**config.mk**
```make
export PLATFORM = asap7
export DESIGN_NAME = adc_sample_packer
export DESIGN_NICKNAME = d
export VERILOG_FILES = /design/src/rtl/adc_sample_packer_pkg.sv /design/src/rtl/adc_sample_packer_out_word_buffer.sv /design/src/rtl/adc_sample_packer.sv
export SDC_FILE = /design/constraint.sdc
export NUM_CORES = 1
export LEC_CHECK = 0
export BUFFER_PORTS_ARGS = -buffer_cell BUFx4_ASAP7_75t_R
export CAP_MARGIN = 20
export CORE_UTILIZATION = 50
export CORNER = TC
export DETAILED_ROUTE_END_ITERATION = 7
export PLACE_DENSITY = 0.77
export SLEW_MARGIN = 20
export SYNTH_ARGS = -nofsm -noshare
export SYNTH_HDL_FRONTEND = slang
export SYNTH_SLANG_ARGS = --single-unit
```
**constraint.sdc**
```tcl
# times in ps, capacitances in fF
create_clock -name CLK -period 410 [get_ports CLK]
set_input_delay 61.5 -clock CLK [delete_from_list [all_inputs] [get_ports CLK]]
set_output_delay 61.5 -clock CLK [all_outputs]
set_load 5 [all_outputs]
```
**src/rtl/adc_sample_packer_pkg.sv**
```systemverilog
// Shared constants and state encoding for the ADC sample packer and its output buffer.
// The flush marker marks the unused upper half of a partial word at the end of a window.
package adc_sample_packer_pkg;

    localparam int WORD_WIDTH = 32;
    localparam int HALF_WIDTH = 16;

    // Cannot collide with a real sample because ADC_WIDTH never exceeds 15 bits.
    localparam logic [HALF_WIDTH-1:0] FLUSH_MARKER = 16'h8000;

    typedef enum logic [1:0] {
        ST_EMPTY = 2'b01,
        ST_HALF  = 2'b10
    } pack_state_t;

endpackage

```
**src/rtl/adc_sample_packer_out_word_buffer.sv**
```systemverilog
// Single-entry holding register between the packer and the capture FIFO.
// Produces the FIFO write request, and write/drop pulses for the status counters.
module adc_sample_packer_out_word_buffer
    import adc_sample_packer_pkg::*;
(
    input  logic                  CLK,
    input  logic                  RESET,
    input  logic                  word_ready,
    input  logic [WORD_WIDTH-1:0] word_data,
    input  logic                  FIFO_FULL,
    output logic                  FIFO_WRREQ,
    output logic [WORD_WIDTH-1:0] FIFO_DATA,
    output logic                  out_valid,
    output logic                  write_pulse,
    output logic                  drop_pulse
);

    logic                  out_valid_reg;
    logic                  out_valid_next;
    logic [WORD_WIDTH-1:0] data_reg;
    logic [WORD_WIDTH-1:0] data_next;
    logic                  wrreq;
    logic                  drop;

    always_comb begin
        wrreq          = out_valid_reg & ~FIFO_FULL;
        drop           = word_ready & out_valid_reg & FIFO_FULL;
        out_valid_next = out_valid_reg;
        data_next      = data_reg;
        if (word_ready) begin
            // A new word replaces the buffered one whenever the buffer is empty or
            // being written this edge; only a full FIFO with a held word drops it.
            if (!drop) begin
                data_next      = word_data;
                out_valid_next = 1'b1;
            end
        end else if (wrreq) begin
            out_valid_next = 1'b0;
        end
    end

    always_ff @(posedge CLK or posedge RESET) begin
        if (RESET) begin
            out_valid_reg <= 1'b0;
            data_reg      <= '0;
        end else begin
            out_valid_reg <= out_valid_next;
            data_reg      <= data_next;
        end
    end

    assign FIFO_WRREQ  = wrreq;
    assign FIFO_DATA   = data_reg;
    assign out_valid   = out_valid_reg;
    assign write_pulse = wrreq;
    assign drop_pulse  = drop;

endmodule

```
**src/rtl/adc_sample_packer.sv**
```systemverilog
// Packs pairs of ADC samples into 32-bit words for the capture FIFO, flushing odd
// windows with a marker half-word, and keeps saturating word/drop counters for software.
module adc_sample_packer
    import adc_sample_packer_pkg::*;
#(
    parameter int ADC_WIDTH   = 12,
    parameter int COUNT_WIDTH = 16
) (
    input  logic                   CLK,
    input  logic                   RESET,
    input  logic [ADC_WIDTH-1:0]   ADC_DATA,
    input  logic                   SAMPLE_EN,
    input  logic                   CLR_STATUS,
    input  logic                   FIFO_FULL,
    output logic                   FIFO_WRREQ,
    output logic [WORD_WIDTH-1:0]  FIFO_DATA,
    output logic [COUNT_WIDTH-1:0] WORD_COUNT,
    output logic [COUNT_WIDTH-1:0] DROP_COUNT,
    output logic                   OVERFLOW,
    output logic                   PACK_IDLE
);

    pack_state_t           state_reg;
    pack_state_t           state_next;
    logic [HALF_WIDTH-1:0] low_half_reg;
    logic [HALF_WIDTH-1:0] low_half_next;
    logic [HALF_WIDTH-1:0] sample_ext;
    logic                  word_ready;
    logic [WORD_WIDTH-1:0] word_data;
    logic                  out_valid;
    logic                  write_pulse;
    logic                  drop_pulse;
    logic                  overflow_reg;

    assign sample_ext = {{(HALF_WIDTH-ADC_WIDTH){1'b0}}, ADC_DATA};

    always_ff @(posedge CLK or posedge RESET) begin
        if (RESET) begin
            state_reg    <= ST_EMPTY;
            low_half_reg <= '0;
        end else begin
            state_reg    <= state_next;
            low_half_reg <= low_half_next;
        end
    end

    always_comb begin
        state_next    = state_reg;
        low_half_next = low_half_reg;
        word_ready    = 1'b0;
        word_data     = '0;
        case (state_reg)
            ST_EMPTY: begin
                if (SAMPLE_EN) begin
                    low_half_next = sample_ext;
                    state_next    = ST_HALF;
                end
            end
            ST_HALF: begin
                // Either the pair completes or the window closed on an odd sample.
                word_ready = 1'b1;
                state_next = ST_EMPTY;
                if (SAMPLE_EN) begin
                    word_data = {sample_ext, low_half_reg};
                end else begin
                    word_data = {FLUSH_MARKER, low_half_reg};
                end
            end
            default: begin
                state_next = ST_EMPTY;
            end
        endcase
    end

    adc_sample_packer_out_word_buffer u_out_word_buffer (
        .CLK         (CLK),
        .RESET       (RESET),
        .word_ready  (word_ready),
        .word_data   (word_data),
        .FIFO_FULL   (FIFO_FULL),
        .FIFO_WRREQ  (FIFO_WRREQ),
        .FIFO_DATA   (FIFO_DATA),
        .out_valid   (out_valid),
        .write_pulse (write_pulse),
        .drop_pulse  (drop_pulse)
    );

    // Index 0 counts FIFO writes, index 1 counts dropped words.
    logic [1:0]                  cnt_inc;
    logic [1:0][COUNT_WIDTH-1:0] cnt_value;

    assign cnt_inc = {drop_pulse, write_pulse};

    genvar gi;
    generate
        for (gi = 0; gi < 2; gi++) begin : g_cnt
            logic [COUNT_WIDTH-1:0] cnt_reg;

            always_ff @(posedge CLK or posedge RESET) begin
                if (RESET) begin
                    cnt_reg <= '0;
                end else if (CLR_STATUS) begin
                    cnt_reg <= '0;
                end else if (cnt_inc[gi] && (cnt_reg != '1)) begin
                    cnt_reg <= cnt_reg + 1'b1;
                end
            end

            assign cnt_value[gi] = cnt_reg;
        end
    endgenerate

    always_ff @(posedge CLK or posedge RESET) begin
        if (RESET) begin
            overflow_reg <= 1'b0;
        end else if (CLR_STATUS) begin
            overflow_reg <= 1'b0;
        end else if (drop_pulse) begin
            overflow_reg <= 1'b1;
        end
    end

    assign WORD_COUNT = cnt_value[0];
    assign DROP_COUNT = cnt_value[1];
    assign OVERFLOW   = overflow_reg;
    assign PACK_IDLE  = (state_reg == ST_EMPTY) && !out_valid;

endmodule

```
# After elaboration in Yosys (flattened, before gate mapping)
# Cells that the tools add are included.
# word_totals
in_bits,17
register_bits,80
wordCells,45
out_inout_bits,67
# classes
muxes,14
add_sub_neg,2
n_eq_ne,6
reduce_logical,11
bitwise,5
# op_table
cell,n
16-bit two-way mux,4
32-bit two-way mux,2
"16-bit by 1-bit adder with 16-bit output, second input constant",2
"16-bit inequality test, second input constant",2
2-bit nonzero test,4
1-bit two-way mux,6
2-bit AND reduction,3
2-bit two-way mux,2
"2-bit inequality test, second input constant",2
1-bit bitwise AND,3
1-bit logical AND,3
"2-bit by 1-bit == test with 1-bit output, second input constant",1
"2-bit == test, second input constant",1
1-bit NOT,2
1-bit zero test,1

# Longest topological paths before layout
# Gate-level depths: netlist of run 1.
# logic_depth
word_depth,7
mapped_depth,7
ltp_nobuf,5

# Cells and area by module
# Synthesis of run 1 repeated with hierarchy kept, for this count alone.
# unflattened
cells_unflattened,447
area_unflattened_um2,61.936
# modules_own_cells
module,cells_per_inst,seq_area_each_um2,instances,area_per_inst_um2
adc_sample_packer,264,17.817,1,37.164
adc_sample_packer_out_word_buffer,183,12.510,1,24.771

# Worst setup path before layout of run 1
# OpenSTA, ideal clock, no wires.
# synth_path
kind,register to register
start,"register g_cnt[1].cnt_reg[9], in the netlist DROP_COUNT[9]"
end,"register g_cnt[1].cnt_reg[5], in the netlist DROP_COUNT[5]"
stages_incl_launch_ff,7
synth_period_minus_slack_ps,278.9
setup_time_ps,19.9
required_ps,390.1
n_path_buf,1
path_slack_ps,131.1
arrival_time_ps,259.0
cell_sequence,DFFASRHQNx1 -> OR5x1 -> OR4x2 -> OAI21x1 -> BUFx6f -> OR3x1 -> AND3x2
# synth_between
elab_chain_cells,3
# synth_rtl
item,line,rtl
start: declaration,adc_sample_packer.sv:97,logic [COUNT_WIDTH-1:0] cnt_reg;
start signal: assignment,adc_sample_packer.sv:105,cnt_reg <= cnt_reg + 1'b1;
16-bit inequality test,adc_sample_packer.sv:104,end else if (cnt_inc[gi] && (cnt_reg != '1)) begin
1-bit logical AND,adc_sample_packer.sv:104,
2-bit nonzero test (no source line),-,
# Every way passes these cells.
# A chain may end at the register's enable or synchronous reset.

# Final worst setup path of run 1
# layout_path
start,"register g_cnt[1].cnt_reg[0], in the netlist DROP_COUNT[0]"
end,"register g_cnt[1].cnt_reg[2], in the netlist DROP_COUNT[2]"
# layout_between
elab_chain_cells,3
word_cells_on_any_way,6
classes_between,1 x add/sub; 1 x eq/ne; 2 x mux; 2 x reduce/logical
# layout_rtl
item,line
16-bit by 1-bit adder with 16-bit output or 16-bit inequality test (tied branches),"adc_sample_packer.sv:105, adc_sample_packer.sv:104"
16-bit two-way mux or 1-bit logical AND (tied branches),adc_sample_packer.sv:104
16-bit two-way mux or 2-bit nonzero test (tied branches),-
# Several ways; a longest one is shown, not always the timed one. The select of a mux whose other input is x is not followed.

==> flow_summary.yaml, run 1 <==
status:
  status: "finished, final reports clean"
synth:
  ys_ff_latch: 73
  synth_area_um2: 52.1
  synth.avg_cell_area_um2: 0.143
  synth_top_area_share_pct: 53.2
  synth_warnings: 1
  ys_top_cells_by_area: "DFFASRHQNx1 (53%), OA21x2 (5.9%), INVx1 (5.7%)"
  synth_flop_cell: "DFFASRHQNx1"
  async_reset_ff_share_pct: 100
  yosys.area.top_type: "DFFASRHQNx1"
  yosysUniqueCellTypes: 27
  yosysSeqAreaShare_pct: 53.2
  postSynthCellCount: 363
sta:
  fin_crit_sh_pct: 77.1
  max_freq_ghz: 3.17
  tightest_slew_ps: 189
  finalSetupViolCount: 0
  drv_slew: 0
  fin_tns_setup_ps: 0
  min_period_ps: 316
  finalClockSkew_ps: 6.23
  hold_viol: 0
  slew_headroom_pct: 41.0
  hold_ws_ps: 9.51
  rsz0062_at_grt: "no"
critical_path:
  worstSetupEndpoint: "DROP_COUNT[2]$_DFFE_PP0P_"
  required_ps: 456
  ff2ff_path_depth: 5
  cp-startpoint: "DROP_COUNT[0]$_DFFE_PP0P_"
  reg2reg_to: "DROP_COUNT[2]$_DFFE_PP0P_"
  endpoint_kind: "flip-flop"
  cp_data_arrival_time_ps: 362
  start_kind: "flip-flop"
  r2r-start: "DROP_COUNT[0]$_DFFE_PP0P_"
  reg2reg_slack_ps: 94
  crit_path_max_fanout: 12
  worstSetupPathType: "flip-flop to flip-flop"
cells_and_area:
  nets: 526
  n_antenna_cell: 0
  syn2layout_area_growth_pct: 25.5
  stdcell_area_um2: 65.3
  largest_reg_flops: 25
  drive_gt1_share_pct: 31.4
  final_util_pct: 64.4
  n_fill_cell: 555
hold_path:
  hold_class: "input pin to flip-flop"
  hold_path_startpoint: "CLR_STATUS"
  hold_path_depth: 2
routing:
  route.detailed.drc: 0
  finalWirelength_um: 959
  postRouteAntennaNets: 0
  vias_per_cell: 6.16
  drt_iter0_drc: 130
  drt-wirelength-per-cell_um: 1.63
  dr.pass1.iters: 4
  num_vias: 3616
grt:
  grt_pass1_wl_mm: 1.55
  grt-ovfl-total: 0
  track_usage_pct: 8.01
  grt_pass1_vias: 3336
  grt_max_degree: 39
floorplanning:
  rows: 37
  coreArea_um2: 101
  die-area_um2: 149
  die_h_um: 12.2
  pin_count: 84
  die_w_um: 12.2
  start_util_pct: 51.3
clock_tree:
  post-cts-setup-buffers: 0
  cts.htree.levels: 3
  clk_pin_slew_ps: 37
  clock_latency_ps: 64
  holdBufCountCts: 0
  numCtsBuffers: 9
  clockBufferDepth: 2
  ctsResizeCount: 0
  cts_tree: "done"
  clock_sinks: 73
  root_buffer: "BUFx2"
pwr:
  p_leak_nw: 50.1
  ir_worst_vdd_uv: 3860
  finalPower_mw: 0.518
  power-per-cell-area_nw_per_um2: 7930
placed_design:
  placed_area_um2: 64.0
  dp_hpwl_um: 722
  gp_congestion: 0.544
  port_buffers: 76
flow_run:
  drv_cap: 0
placed cells by master (no fill, tap or decap), types with 7 or more instances in the layout:
master,netlist,final
AND2x2,10,10
AND3x1,24,24
AO21x1,20,20
BUFx2,20,9
BUFx4,0,76
DFFASRHQNx1,73,73
INVx1,68,67
NAND2x1,29,29
NOR2x1,7,7
OA21x2,30,30
OAI21x1,12,12
OR3x1,23,23
TIEHIx1,1,73
TIELOx1,1,7
XNOR2x2,8,8
worst min-delay path by stage:
| stage | end | slack [ps] |
|---|---|---|
| after global routing | WORD_COUNT[15]$_DFFE_PP0P_ | 5 |
| after detailed placement | WORD_COUNT[15]$_DFFE_PP0P_ | 63 |
| final | DROP_COUNT[15]$_DFFE_PP0P_ | 10 |
| after CTS | DROP_COUNT[15]$_DFFE_PP0P_ | 8 |
| after floorplan | WORD_COUNT[15]$_DFFE_PP0P_ | 60 |
| after global placement | WORD_COUNT[15]$_DFFE_PP0P_ | 63 |
power by group:
| part | internal (mW) | switching, mW |
|---|---|---|
| logic | 0.0800 | 0.103 |
| clock network | 0.0446 | 0.0739 |
| registers | 0.202 | 0.0150 |
| total | 0.326 | 0.191 |
Yosys cell counts (7+ instances only):
| library cell | number |
|---|---|
| DFFASRHQNx1 | 73 |
| INVx1 | 68 |
| OA21x2 | 30 |
| NAND2x1 | 29 |
| AND3x1 | 24 |
| OR3x1 | 23 |
| AO21x1 | 20 |
| BUFx2 | 20 |
| OAI21x1 | 12 |
| AND2x2 | 10 |
| XNOR2x2 | 8 |
| NOR2x1 | 7 |
layout make-up:
class | instances | area (µm²) | area share, %
Sequential cell | 73 | 27.7 | 42.4
Multi-Input combinational cell | 198 | 19.6 | 30.0
Timing Repair Buffer | 79 | 8.02 | 12.3
Tie cell | 80 | 3.50 | 5.36
Inverter | 68 | 2.99 | 4.58
Tap cell | 74 | 2.16 | 3.30
Clock buffer | 11 | 1.04 | 1.58
Clock inverter | 4 | 0.321 | 0.491
worst max-delay path, cell delays in order, from the launching register on:
cell	delay [ps]
DFFASRHQNx1	93
OR4x1	62
OR2x2	34
OAI21x1	47
OR4x2	35
AND3x1	24
metrics by stage:
step	worst slack [ps]	cells
after global placement	107	572
after floorplan	69.3	441
final	94.0	587
after CTS	96.3	587
after detailed placement	101	572
after global routing	83.9	587
kinds of logic after synthesis:
logic type	after synthesis	synth area share [%]
flip-flops	73	53.2
XOR/XNOR	10	3.14
AND/OR/NAND/NOR	116	20.2
buffers and inverters	90	8.96
AO/OA/AOI/OAI	72	14.4
other	2	0.168
layer usage:
layer	wire, µm	vias to the layer above	GRT usage, %	part of all wire (%)
M4	101	65	2.43	11
M6	0	0	0	0
M1	-	1369	-	-
M7	0	-	0	0
M5	62	0	3.98	6.5
M2	352	1932	18.3	37
M3	442	250	15.0	46
No activity file was read; power rests on OpenSTA's default activity.
==> inputs of run 2 (changes only) <==
--- a/config.mk
+++ b/config.mk
@@ -10,7 +10,7 @@
 export CORE_UTILIZATION = 50
 export CORNER = TC
 export DETAILED_ROUTE_END_ITERATION = 7
-export PLACE_DENSITY = 0.77
+export PLACE_DENSITY = 0.8
 export SLEW_MARGIN = 20
 export SYNTH_ARGS = -nofsm -noshare
 export SYNTH_HDL_FRONTEND = slang
==> constraint.sdc (replaced) <==
# times in ps, capacitances in fF
create_clock -name CLK -period 275 [get_ports CLK]
set_input_delay 41.25 -clock CLK [delete_from_list [all_inputs] [get_ports CLK]]
set_output_delay 41.25 -clock CLK [all_outputs]
set_load 5 [all_outputs]
==> flow_summary.yaml, run 2 (synthesis results as in run 1) <==
status:
  status: "finished, violations left"
  violations: "negative setup slack"
sta:
  max_freq_ghz: 3.62
  hold_viol: 0
  hold_ws_ps: 5.77
  fin_crit_sh_pct: 101
  layout_setup_ws_ps: -1.49
  finalClockSkew_ps: 5.45
  finalSetupViolCount: 2
  tightest_slew_ps: 128
  slew_headroom_pct: 60.0
  min_period_ps: 276
  rsz0062_at_grt: "yes"
  drv_slew: 0
  fin_tns_setup_ps: -2.45
clock_tree:
  cts.htree.levels: 3
  root_buffer: "BUFx2"
  clock_latency_ps: 64
  clock_sinks: 73
  numCtsBuffers: 9
  clockBufferDepth: 2
  cts_tree: "done"
  clk_pin_slew_ps: 35
floorplanning:
  coreArea_um2: 101
  rows: 37
  die_h_um: 12.2
  die_w_um: 12.2
  start_util_pct: 51.3
  pin_count: 84
  die-area_um2: 149
cells_and_area:
  final_cell_mix: "BUFx4 (75), DFFASRHQNx1 (73), TIEHIx1 (73), INVx1 (66), BUFx3 (47)"
  n_fill_cell: 522
  drive_gt1_share_pct: 39.0
  syn2layout_area_growth_pct: 36.0
  nets: 585
  ff_latch_area_um2: 27.7
  mostFrequentLayoutCell: "BUFx4"
  n_antenna_cell: 0
  multi_input_area_um2: 19.7
  largest_reg_flops: 25
  stdcell_area_um2: 70.8
routing:
  route.detailed.drc: 0
  num_vias: 3978
  drt_iter0_drc: 88
  postRouteAntennaNets: 0
  vias_per_cell: 6.16
  drt-wirelength-per-cell_um: 1.61
  dr.pass1.iters: 3
  finalWirelength_mm: 1.04
grt:
  track_usage_pct: 8.85
  grt_max_degree: 39
  grt-ovfl-total: 0
  grt_pass1_vias: 3789
  grt_pass1_wl_mm: 1.72
critical_path:
  crit_path_max_fanout: 7
  start_kind: "flip-flop"
  required_ps: 322
  cp_data_arrival_time_ps: 324
  worstSetupPathType: "flip-flop to flip-flop"
  endpoint_kind: "flip-flop"
flow_run:
  drv_cap: 0
placed_design:
  placed_area_um2: 67.8
  gp_congestion: 0.542
  place_ws_ps: 1.29
  port_buffers: 76
  dp_hpwl_um: 799
pwr:
  ir_worst_vdd_uv: 5540
  p_leak_nw: 61.1
  power-per-cell-area_nw_per_um2: 11400
hold_path:
  hold_class: "input pin to flip-flop"
[run 2: changes by cell type in the layout (fill, tap and decap cells not counted), sizes merged]
cell	before	now
INV	72	69
BUF	90	152
[run 2: through the flow]
step	cells	power [mW]	utilization [%]
4_1_cts	640	0.808	69.2
6_report	646	0.807	69.8
3_3_place_gp	615	0.608	66.9
5_1_grt	646	0.832	69.8
2_1_floorplan	441	0.518	-
3_5_place_dp	615	0.611	66.9
[run 2: worst max-delay path: stages (launching register included)]
cell and delay [ps]:
DFFASRHQNx1 67, OR5x1 53, OR4x2 50, OAI21x1 18, BUFx3 26, OR3x1 19
AND3x2 27
[run 2: report_power, final]
part	switching (mW)	total (mW)	internal [mW]
Sequential	0.0221	0.323	0.301
Combinational	0.157	0.282	0.126
Clock	0.104	0.202	0.0978
[run 2: layout make-up]
| type | instances | share of cell area (%) |
|---|---|---|
| Clock buffer | 14 | 2.20 |
| Clock inverter | 1 | 0.103 |
| Inverter | 68 | 4.24 |
| Multi-Input combinational cell | 198 | 27.8 |
| Sequential cell | 73 | 39.1 |
| Tap cell | 74 | 3.05 |
| Tie cell | 80 | 4.94 |
| Timing Repair Buffer | 138 | 18.6 |
[run 2: metal layers]
layer	track usage (%)	routed length (µm)	vias to the layer above
M7	0	0	-
M6	0	0	0
M5	4.39	66	0
M4	2.57	105	72
M3	17.4	507	268
M2	19.3	362	2151
M1	-	-	1487
[run 2: timing repair]
| item | 4_1_cts | 5_1_grt |
|---|---|---|
| pin swaps | 4 | 12 |
| gates cloned | 0 | 0 |
| setup buffers | 1 | 2 |
| hold endpoints to repair | 12 | 4 |
| resized for setup | 0 | 5 |
| setup endpoints to repair | 8 | 16 |
| hold buffers | 9 | 4 |
[run 2: path summary, 6_finish.rpt]
kind	start	end	slack (ps)	cells past startpoint
max reg2reg	DROP_COUNT[8]$_DFFE_PP0P_	DROP_COUNT[4]$_DFFE_PP0P_	-1	6
max	DROP_COUNT[8]$_DFFE_PP0P_	DROP_COUNT[4]$_DFFE_PP0P_	-1	6
min	CLR_STATUS	WORD_COUNT[15]$_DFFE_PP0P_	6	3
min in group asynchronous	RESET	low_half_reg[11]$_DFFE_PP0P_	7	2
max in group asynchronous	RESET	u_out_word_buffer.FIFO_DATA[11]$_DFFE_PP0P_	179	3
min reg2reg	WORD_COUNT[15]$_DFFE_PP0P_	WORD_COUNT[15]$_DFFE_PP0P_	61	1
==> inputs of run 3 (changes only) <==
--- a/config.mk
+++ b/config.mk
@@ -10,7 +10,7 @@
 export CORE_UTILIZATION = 50
 export CORNER = TC
 export DETAILED_ROUTE_END_ITERATION = 7
-export PLACE_DENSITY = 0.8
+export PLACE_DENSITY = 0.77
 export SLEW_MARGIN = 20
 export SYNTH_ARGS = -nofsm -noshare
 export SYNTH_HDL_FRONTEND = slang
==> constraint.sdc (replaced) <==
# times in ps, capacitances in fF
create_clock -name CLK -period 335 [get_ports CLK]
set_input_delay 50.25 -clock CLK [delete_from_list [all_inputs] [get_ports CLK]]
set_output_delay 50.25 -clock CLK [all_outputs]
set_load 5 [all_outputs]
==> flow_summary.yaml, run 3 (synthesis results as in run 1) <==
grt:
  grt_use_m2_pct: 18.4
  grt_max_degree: 39
  grt-busiest-layer: "M2"
  m4_usage_pct: 2.49
  grt_pass1_vias: 3447
  grt-ovfl-total: 0
  track_usage_pct: 8.31
  m3_usage_pct: 16.2
  grt_pass1_wl_mm: 1.59
clock_tree:
  clock_sinks: 73
  cts_tree: "done"
  root_buffer: "BUFx2"
  post-cts-setup-buffers: 0
  numCtsBuffers: 9
  clk_pin_slew_ps: 35
  clockBufferDepth: 2
  ctsResizeCount: 0
  holdBufCountCts: 1
  cts.htree.levels: 3
  clock_latency_ps: 64
floorplanning:
  coreArea_um2: 101
  die_w_um: 12.2
  die_h_um: 12.2
  pin_count: 84
  rows: 37
  die-area_um2: 149
  start_util_pct: 51.3
pwr:
  power-per-cell-area_nw_per_um2: 10100
  power_switching_mw: 0.229
  p_leak_nw: 52.2
  p_sw_share_pct: 34.3
  p_int_mw: 0.439
  clock_power_share_pct: 26.7
  p_seq_share_pct: 39.7
  p_comb_share_pct: 33.6
  ir_worst_vdd_uv: 4220
critical_path:
  cp_slowest_cell: "DFFASRHQNx1"
  cp_data_arrival_time_ps: 359
  crit_buf_inv: 0
  r2r-start: "DROP_COUNT[11]$_DFFE_PP0P_"
  path_cells: "OR5x1, OR4x2, OAI21x1, OR4x2, AND3x1"
  path_depth: 5
  max_stage_delay_ps: 73
  endpoint_kind: "flip-flop"
  cp_common_cell: "OR4x2"
  ff2ff_path_depth: 5
  crit_path_max_fanout: 12
  worstSetupEndpoint: "DROP_COUNT[2]$_DFFE_PP0P_"
  start_kind: "flip-flop"
  reg2reg_slack_ps: 23
  cp-startpoint: "DROP_COUNT[11]$_DFFE_PP0P_"
  crit_family: "simple AND/OR/NAND/NOR gates"
  worstSetupPathType: "flip-flop to flip-flop"
  reg2reg_to: "DROP_COUNT[2]$_DFFE_PP0P_"
  required_ps: 382
routing:
  drt-wirelength-per-cell_um: 1.63
  vias_per_cell: 6.30
  drt_iter0_drc: 73
  finalWirelength_um: 970
  num_vias: 3745
  dr.pass1.iters: 3
  route.detailed.drc: 0
  postRouteAntennaNets: 0
sta:
  fin_crit_sh_pct: 93.1
  fin_tns_setup_ps: 0
  rsz0062_at_grt: "no"
  slew_headroom_pct: 52.3
  min_period_ps: 312
  hold_viol: 0
  finalClockSkew_ps: 5.78
  max_freq_ghz: 3.21
  finalSetupViolCount: 0
  tightest_slew_ps: 153
  drv_slew: 0
cells_and_area:
  n_antenna_cell: 0
  largest_reg_flops: 25
  syn2layout_area_growth_pct: 27.6
  final_cell_mix: "BUFx4 (76), DFFASRHQNx1 (73), TIEHIx1 (73), INVx1 (67), OA21x2 (30)"
  stdcell_area_um2: 66.4
  nets: 533
  drive_gt1_share_pct: 32.3
  n_fill_cell: 553
  mostFrequentLayoutCell: "BUFx4"
  ff_latch_area_um2: 27.7
  multi_input_area_um2: 19.6
placed_design:
  gp_congestion: 0.554
  port_buffers: 76
  placed_area_um2: 64.5
  dp_hpwl_um: 737
hold_path:
  hold_path_startpoint: "ADC_DATA[7]"
  hold_class: "input pin to flip-flop"
status:
  status: "finished, final reports clean"
flow_run:
  drv_cap: 0
[run 3: changes by cell type in the layout (fill, tap and decap cells not counted), moves of 2 or more]
cell,before,now
BUFx6f,3,1
BUFx10,1,3
BUFx3,47,8
BUFx2,22,10
[run 3: layout make-up]
type                       instances  area share, %
timing repair buffer              86           13.1
tap                               74           3.25
tie                               80           5.27
inverter                          68           4.50
clock buffer                      15           2.70
multi-input combinational        198           29.5
sequential                        73           41.7
[run 3: how the worst min path moves through the flow]
stage / end / slack [ps] / depth (start not counted)
floorplan: u_out_word_buffer.out_valid$_DFFE_PP0P_ / 59 / 2
global placement: WORD_COUNT[15]$_DFFE_PP0P_ / 63 / 1
detailed placement: DROP_COUNT[15]$_DFFE_PP0P_ / 63 / 1
CTS: low_half_reg[7]$_DFFE_PP0P_ / 9 / 2
global route: low_half_reg[7]$_DFFE_PP0P_ / 4 / 2
finish: low_half_reg[7]$_DFFE_PP0P_ / 10 / 2
[run 3: through the flow]
stage	utilization [%]	setup slack (ps)	power [mW]	cells	hold slack, ps
4_1_cts	65.5	24.9	0.672	594	9.20
6_report	65.5	23.0	0.669	594	10.2
3_5_place_dp	63.6	28.7	0.498	578	63.5
3_3_place_gp	63.6	32.9	0.496	578	62.8
2_1_floorplan	-	5.55	0.425	441	59.1
5_1_grt	65.5	13.9	0.690	594	3.73
[run 3: power by group through the flow]
stage / combinational [mW] / sequential, mW / clock [mW]
after global placement: 0.224 / 0.272 / 0
after detailed placement: 0.225 / 0.273 / 0
after CTS: 0.226 / 0.266 / 0.180
after floorplan: 0.154 / 0.271 / 0
after global routing: 0.234 / 0.268 / 0.188
final: 0.224 / 0.265 / 0.179
[run 3: worst reg2reg max path, stage delays in order (launching register included)]
cell         delay, ps
DFFASRHQNx1         73
OR5x1               56
OR4x2               57
OAI21x1             50
OR4x2               36
AND3x1              24
[run 3: layer usage]
layer	wire length [µm]	part of all wire, %	vias up
M7	0	0	-
M6	0	0	0
M5	54	5.6	0
M4	108	11	63
M3	463	48	269
M2	343	35	2030
M1	-	-	1383
